[src/rtl/cp0_regfile_pkg.sv]
// Shared CP0 definitions: register numbers, field positions, handler address
// and exception codes used by the register file and its surroundings.
package cp0_regfile_pkg;

    localparam logic [4:0] CP0_SR    = 5'd12;
    localparam logic [4:0] CP0_CAUSE = 5'd13;
    localparam logic [4:0] CP0_EPC   = 5'd14;
    localparam logic [4:0] CP0_PRID  = 5'd15;

    localparam int SR_IM_LSB     = 10;
    localparam int SR_IM_MSB     = 15;
    localparam int SR_EXL_BIT    = 1;
    localparam int SR_IE_BIT     = 0;
    localparam int CAUSE_BD_BIT  = 31;
    localparam int CAUSE_IP_LSB  = 10;
    localparam int CAUSE_IP_MSB  = 15;
    localparam int CAUSE_EXC_LSB = 2;
    localparam int CAUSE_EXC_MSB = 6;

    localparam logic [31:0] SR_MASK    = 32'h0000_FC03;
    localparam logic [31:0] CAUSE_MASK = 32'h8000_FC7C;

    localparam logic [31:0] HANDLER_ADDR = 32'h0000_4180;

    typedef enum logic [4:0] {
        EXC_INT  = 5'd0,
        EXC_ADEL = 5'd4,
        EXC_ADES = 5'd5,
        EXC_RI   = 5'd10,
        EXC_OV   = 5'd12
    } exc_code_e;

    // A delay-slot instruction restarts at its branch so the branch re-executes.
    function automatic logic [31:0] epc_target(input logic [31:0] pc, input logic bd);
        return bd ? (pc - 32'd4) : pc;
    endfunction

endpackage

[src/rtl/cp0_regfile.sv]
// CP0 register file (SR, Cause, EPC, PRId) with the M-stage exception /
// interrupt request arbiter feeding the next-PC selector.
module cp0_regfile
    import cp0_regfile_pkg::*;
#(
    parameter logic [31:0] PRID     = 32'h0000_2019,
    parameter logic [4:0]  EXC_NONE = 5'd0
) (
    input  logic        clk,
    input  logic        reset,
    input  logic [4:0]  rd_addr,
    input  logic [4:0]  wr_addr,
    input  logic [31:0] wr_data,
    input  logic        we,
    input  logic [31:0] pc_m,
    input  logic        bd_m,
    input  logic [4:0]  exc_code_m,
    input  logic [5:0]  hw_int,
    input  logic        eret,
    output logic        req,
    output logic [31:0] epc,
    output logic [31:0] rd_data
);

    logic [5:0]  r_sr_im;
    logic        r_sr_exl;
    logic        r_sr_ie;
    logic        r_cause_bd;
    logic [5:0]  r_cause_ip;
    logic [4:0]  r_cause_exc;
    logic [31:0] r_epc;

    logic        w_int_pend;
    logic        w_exc_pend;
    logic [31:0] w_sr;
    logic [31:0] w_cause;

    assign w_int_pend = (|(hw_int & r_sr_im)) & r_sr_ie & ~r_sr_exl;
    assign w_exc_pend = (exc_code_m != EXC_NONE) & ~r_sr_exl;
    assign req        = w_int_pend | w_exc_pend;
    assign epc        = r_epc;

    always_ff @(posedge clk) begin
        if (reset) begin
            r_sr_im     <= '0;
            r_sr_exl    <= 1'b0;
            r_sr_ie     <= 1'b0;
            r_cause_bd  <= 1'b0;
            r_cause_ip  <= '0;
            r_cause_exc <= '0;
            r_epc       <= '0;
        end else begin
            r_cause_ip <= hw_int;
            if (req) begin
                r_sr_exl    <= 1'b1;
                r_cause_exc <= w_int_pend ? EXC_INT : exc_code_m;
                r_cause_bd  <= bd_m;
                r_epc       <= epc_target(pc_m, bd_m);
            end else begin
                if (we) begin
                    case (wr_addr)
                        CP0_SR: begin
                            r_sr_im  <= wr_data[SR_IM_MSB:SR_IM_LSB];
                            r_sr_exl <= wr_data[SR_EXL_BIT];
                            r_sr_ie  <= wr_data[SR_IE_BIT];
                        end
                        CP0_EPC: r_epc <= wr_data;
                        default: ;
                    endcase
                end
                // eret clears EXL after any same-cycle SR write.
                if (eret) r_sr_exl <= 1'b0;
            end
        end
    end

    always_comb begin
        w_sr = '0;
        w_sr[SR_IM_MSB:SR_IM_LSB] = r_sr_im;
        w_sr[SR_EXL_BIT]          = r_sr_exl;
        w_sr[SR_IE_BIT]           = r_sr_ie;
    end

    always_comb begin
        w_cause = '0;
        w_cause[CAUSE_BD_BIT]                = r_cause_bd;
        w_cause[CAUSE_IP_MSB:CAUSE_IP_LSB]   = r_cause_ip;
        w_cause[CAUSE_EXC_MSB:CAUSE_EXC_LSB] = r_cause_exc;
    end

    always_comb begin
        rd_data = '0;
        case (rd_addr)
            CP0_SR:    rd_data = w_sr;
            CP0_CAUSE: rd_data = w_cause;
            CP0_EPC:   rd_data = r_epc;
            CP0_PRID:  rd_data = PRID;
            default:   rd_data = '0;
        endcase
    end

endmodule

[config.mk]
export PLATFORM = asap7
export DESIGN_NAME = cp0_regfile
export DESIGN_NICKNAME = d
export VERILOG_FILES = /design/src/rtl/cp0_regfile_pkg.sv /design/src/rtl/cp0_regfile.sv
export SDC_FILE = /design/constraint.sdc
export NUM_CORES = 1
export LEC_CHECK = 0
export BUFFER_PORTS_ARGS = -buffer_cell BUFx4_ASAP7_75t_R
export CAP_MARGIN = 10
export CORE_MARGIN = 1
export CORE_UTILIZATION = 35
export CORNER = WC
export DETAILED_ROUTE_END_ITERATION = 16
export HOLD_SLACK_MARGIN = 3.0
export SLEW_MARGIN = 10
export SYNTH_ARGS = -nofsm -noshare
export SYNTH_HDL_FRONTEND = slang
export SYNTH_SLANG_ARGS = --single-unit
[constraint.sdc]
# times in ps, capacitances in fF
create_clock -name clk -period 910 [get_ports clk]
set_input_delay 182 -clock clk [delete_from_list [all_inputs] [get_ports clk]]
set_output_delay 182 -clock clk [all_outputs]
set_load 3 [all_outputs]
* After elaboration in Yosys (flattened, before gate mapping)
Cells that the tools add are included.
** Word-level totals
- Bits in registers :: 52
- Output and inout bits :: 65
- Logic and storage cells :: 40
** Cells by class
- $add $sub $neg :: 1
- Eq/ne operators :: 6
- Multiplexer cells :: 10
- Bitwise logic cells :: 7
- Reductions and logical operators :: 9
** Operators with widths (count)
- 2-to-1 mux 32 bit :: 4
- case mux 32 bit (4 select lines) :: 1
- subtractor 32 x 3 -> 32 bit, second input constant :: 1
- == test 5 x 4 -> 1 bit, second input constant :: 6
- AND 6 bit :: 1
- nonzero test 3 bit :: 2
- OR reduction 6 bit :: 1
- 2-to-1 mux 5 bit :: 1
- nonzero test 5 bit :: 1
- 2-to-1 mux 1 bit :: 4
- AND reduction 2 bit :: 2
- nonzero test 2 bit :: 2
- AND 1 bit :: 3
- AND reduction 3 bit :: 1
- NOT 1 bit :: 2
- bitwise OR 1 bit :: 1

* Longest topological paths before layout
- Word-level depth :: 7
- Depth in mapped cells :: 8

* Worst setup path before layout
Ideal clock, no wire load.
- Path type :: input -> output
- From :: input rd_addr[1]
- To :: output rd_data[16]
- Data arrival time :: 494.6 ps
- Data required time :: 728.0 ps
- Setup slack :: 233.4 ps
- Stages :: 6
- Buffers on the path :: 3
- Cells stage by stage :: BUFx2 -> INVx1 -> OR2x2 -> BUFx2 -> BUFx2 -> NOR2x1
** On the way
- Word-level cells in the longest chain between the ends :: 2
- Elaborated cells between the ends (all ways) :: 5
- Classes of those cells :: eq/ne: 4; mux: 1
** Ends and longest elaborated chain
- start, declared :: RTL line cp0_regfile.sv:11 : input logic [4:0] rd_addr,
- == test 5 x 4 -> 1 bit :: RTL line cp0_regfile.sv:93 : case (rd_addr)
- case mux 32 bit (4 select lines) (*) :: RTL line cp0_regfile.sv:93
- end, declared :: RTL line cp0_regfile.sv:22 : output logic [31:0] rd_data
Mark *: on every way between the ends. The rest lies on a longest branch, timed or not.

* Worst setup path in the final report
- From :: input rd_addr[4]
- To :: output rd_data[23]
Same word-level chain as after synthesis.

==> metrics.txt <==
status=finished, final reports clean; Comb power frac=0.307; Worst path top cell family by delay=simple AND/OR/NAND/NOR gates; Synth top area share=0.2919; clock power share=0.225; Critical Path Max Stage Delay=149 ps; Placer Congestion=0.5588; CP Data Required Time=728 ps; Peak VDD IR=593.0 uV; Die Span X=14.18 microns; Setup crit start kind=input port; crit path kind=input port to primary output; clock-pin slew on the worst setup and hold paths=44 ps; share of post-route cells with drive strength above 1=0.5261; Crit Path Max Fanout=27; worst path bufs/invs=3; Cell Chain, Critical Path=BUFx4 -> INVx1 -> AND3x1 -> NAND2x1 -> OR2x2 -> NOR2x1 -> BUFx4; residual DRC count=0; DP Cell Count=616; Leakage=894.7 nW; post-layout min period=766.8 ps; number of global-route vias before repair=4086; Crit-path slowest cell=OR2x2; global route overflow=0; CP dominant cell by count=BUFx4; Core Footprint=144.3 sq um; M3 wire len=561 microns; final non-filler cell total=624; worst hold path class=flip-flop to flip-flop; via count=4179; post-synthesis compound-gate area fraction=0.2916; Yosys top cell by area=DFFHQNx1; Starting Density=0.3599; global-route wire length before repair=2.018 mm; I/O pin cnt=155; Final setup viols=0; Overall Global Routing Usage=0.07989; nets=625; CTS root buf=BUFx4; port buffer count=154; chip height=14.18 microns; WP data arrival=585 ps; Sw Pwr=0.00003825 W; largest net degree at the start of global routing=57; Routed WL=1.323 mm; relative slew slack=0.1204; CP Capture Type=primary output; leading post-synthesis cells by cell area=DFFHQNx1 29%, OA211x2 11%, AOI211x1 9.1%; synthesized instance count=417; area delta synth->final=30.59%; adder-cell share of the synthesized area=0; Netlist cell types=27; simple-gate share of the synthesized area=0.2329; total negative slack=0 ps; sequential share of power=0.468; antenna-violating nets left=0; hold buffer count at cts=0; M4 WL=148 microns; cts bufs inserted=5; clock skew=5.709 ps; syn nets=507; Final HPWL DP=1.038 mm; Avg Cell Area, Syn=0.1246 sq um; Post-Synthesis Cell Area=51.95 sq um; ant diodes=0; max-cap violations=0; RSZ-0062 raised after global routing=no; H-tree Lvls=2; Pwr per Cell Area=1943 nW/um^2; Die ar.=201.1 sq um; area of the multi-input gates=31.10 sq um; CTS tree=built; clk buf depth=2; M2 Wirelength=540 microns; largest family of logic cells by synthesized area=compound AO/OA/AOI/OAI gates; Tightest Pin Transition=281.5 ps; CTS resizes=0; storage element area=15.16 sq um; Net Sw Frac=0.2902; P_int=0.00009266 W; Yosys reg bits=52; Setup Fix Bufs, Post-CTS=0; Worst-Skew Late Latency=86 ps; Iter 0 DRT Violations=54; Final Hold Fails=0; Clock Sinks=52; row count=44; WL per Instance=2.120 microns; sequential-to-total area share from yosys stat=0.2919; Final Cycle Share=0.8426; routed vias/inst=6.697; DRT Pass-1 Iters=4; fin. max-slew vios=0; yosys warns=1; f_max=1.304 GHz; XOR/XNOR share of the synthesized area=0.07409; FILL cells=760
[per-layer routing]
metal	up-vias	GRT usage
M1	1663	-
M5	2	0.02753
M4	77	0.03625
M2	2191	0.1809
M3	246	0.1466
M7	-	0
M6	0	0
[synthesized netlist by cell type]
| cell | count |
|---|---|
| OA22x2 | 5 |
| OA31x2 | 1 |
| AND2x2 | 11 |
| AO21x1 | 2 |
| AO22x1 | 3 |
| OAI21x1 | 5 |
| OR2x4 | 1 |
| NOR2x1 | 24 |
| XOR2x2 | 21 |
| AND3x1 | 2 |
| XNOR2x2 | 3 |
| OR3x1 | 15 |
| OA211x2 | 51 |
| DFFHQNx1 | 52 |
| OA21x2 | 7 |
| OR4x1 | 5 |
| OR5x1 | 6 |
| AOI21x1 | 3 |
| BUFx2 | 44 |
| INVx1 | 50 |
| OR5x2 | 3 |
| NAND2x1 | 52 |
| OR2x2 | 8 |
| OAI22x1 | 9 |
| AOI211x1 | 27 |
| BUFx6f | 2 |
| OR4x2 | 5 |
[cell families (layout without fill, tap and decap cells)]
kind of cell    Yosys count  after routing
compound gates          113            113
xor+xnor                 24             24
buf+inv                  96            215
flops                    52             52
simple gates            132            132
[final cells by class]
type                            instances  area share
Sequential cell                        52      0.2235
Clock inverter                          1    0.001075
Inverter                               50     0.03245
Multi-Input combinational cell        269      0.4584
Timing Repair Buffer                  157      0.2351
Tap cell                               88     0.03783
Clock buffer                            7     0.01161
[sequential cells by signal, summed over array words and instances (netlist names)]
| signal | flops |
|---|---|
| r_cause_exc | 5 |
| r_cause_bd | 1 |
| r_sr_im | 6 |
| epc | 32 |
| r_sr_exl | 1 |
| r_sr_ie | 1 |
| r_cause_ip | 6 |
[placed cells by master, fill, tap and decap left out, drive strengths merged, types with 10 or more instances in the layout]
cell,Yosys,layout
DFFHQN,52,52
AND2,11,11
AOI211,27,27
OR4,10,10
NAND2,52,52
XOR2,21,21
OA211,51,51
OR3,15,15
BUF,46,164
INV,50,51
NOR2,24,24
[power groups by stage]
stage | Combinational, W | Clock (W) | Sequential, W
global placement | 0.0000406 | 0 | 0.0000639
CTS | 0.0000409 | 0.0000302 | 0.0000617
detailed placement | 0.0000408 | 0 | 0.0000638
finish | 0.0000405 | 0.0000296 | 0.0000617
global route | 0.0000424 | 0.0000318 | 0.0000620
floorplan | 0.0000241 | 0 | 0.0000631
[final timing paths]
check             start     endpoint  slack [ps]  cells after the start
max          rd_addr[4]  rd_data[23]         143                      7
min             epc[13]      epc[13]         113                      2
max reg2reg    r_sr_exl       epc[1]         399                      6
min reg2reg     epc[13]      epc[13]         113                      2
[worst register-to-register path, stage by stage (launching register included)]
cell and delay [ps]:
DFFHQNx1 109, NAND2x1 90, INVx1 46, NOR2x1 36, BUFx2 110, OR2x2 65, OA211x2 39
[through the flow]
step	power (W)	hold slack, ps	cell area (sq um)	utilization	setup slack [ps]
after global placement	0.0001044	111.9	66.98	0.4640	150.6
final	0.0001318	112.6	67.84	0.4700	143.2
after detailed placement	0.0001046	111.7	66.98	0.4640	145.1
after floorplan	0.00008723	108.5	51.95	-	233.4
after CTS	0.0001328	112.6	67.84	0.4700	143.3
after global routing	0.0001363	115.9	67.84	0.4700	117.8
Note: power is estimated with default switching activity, not from simulation.
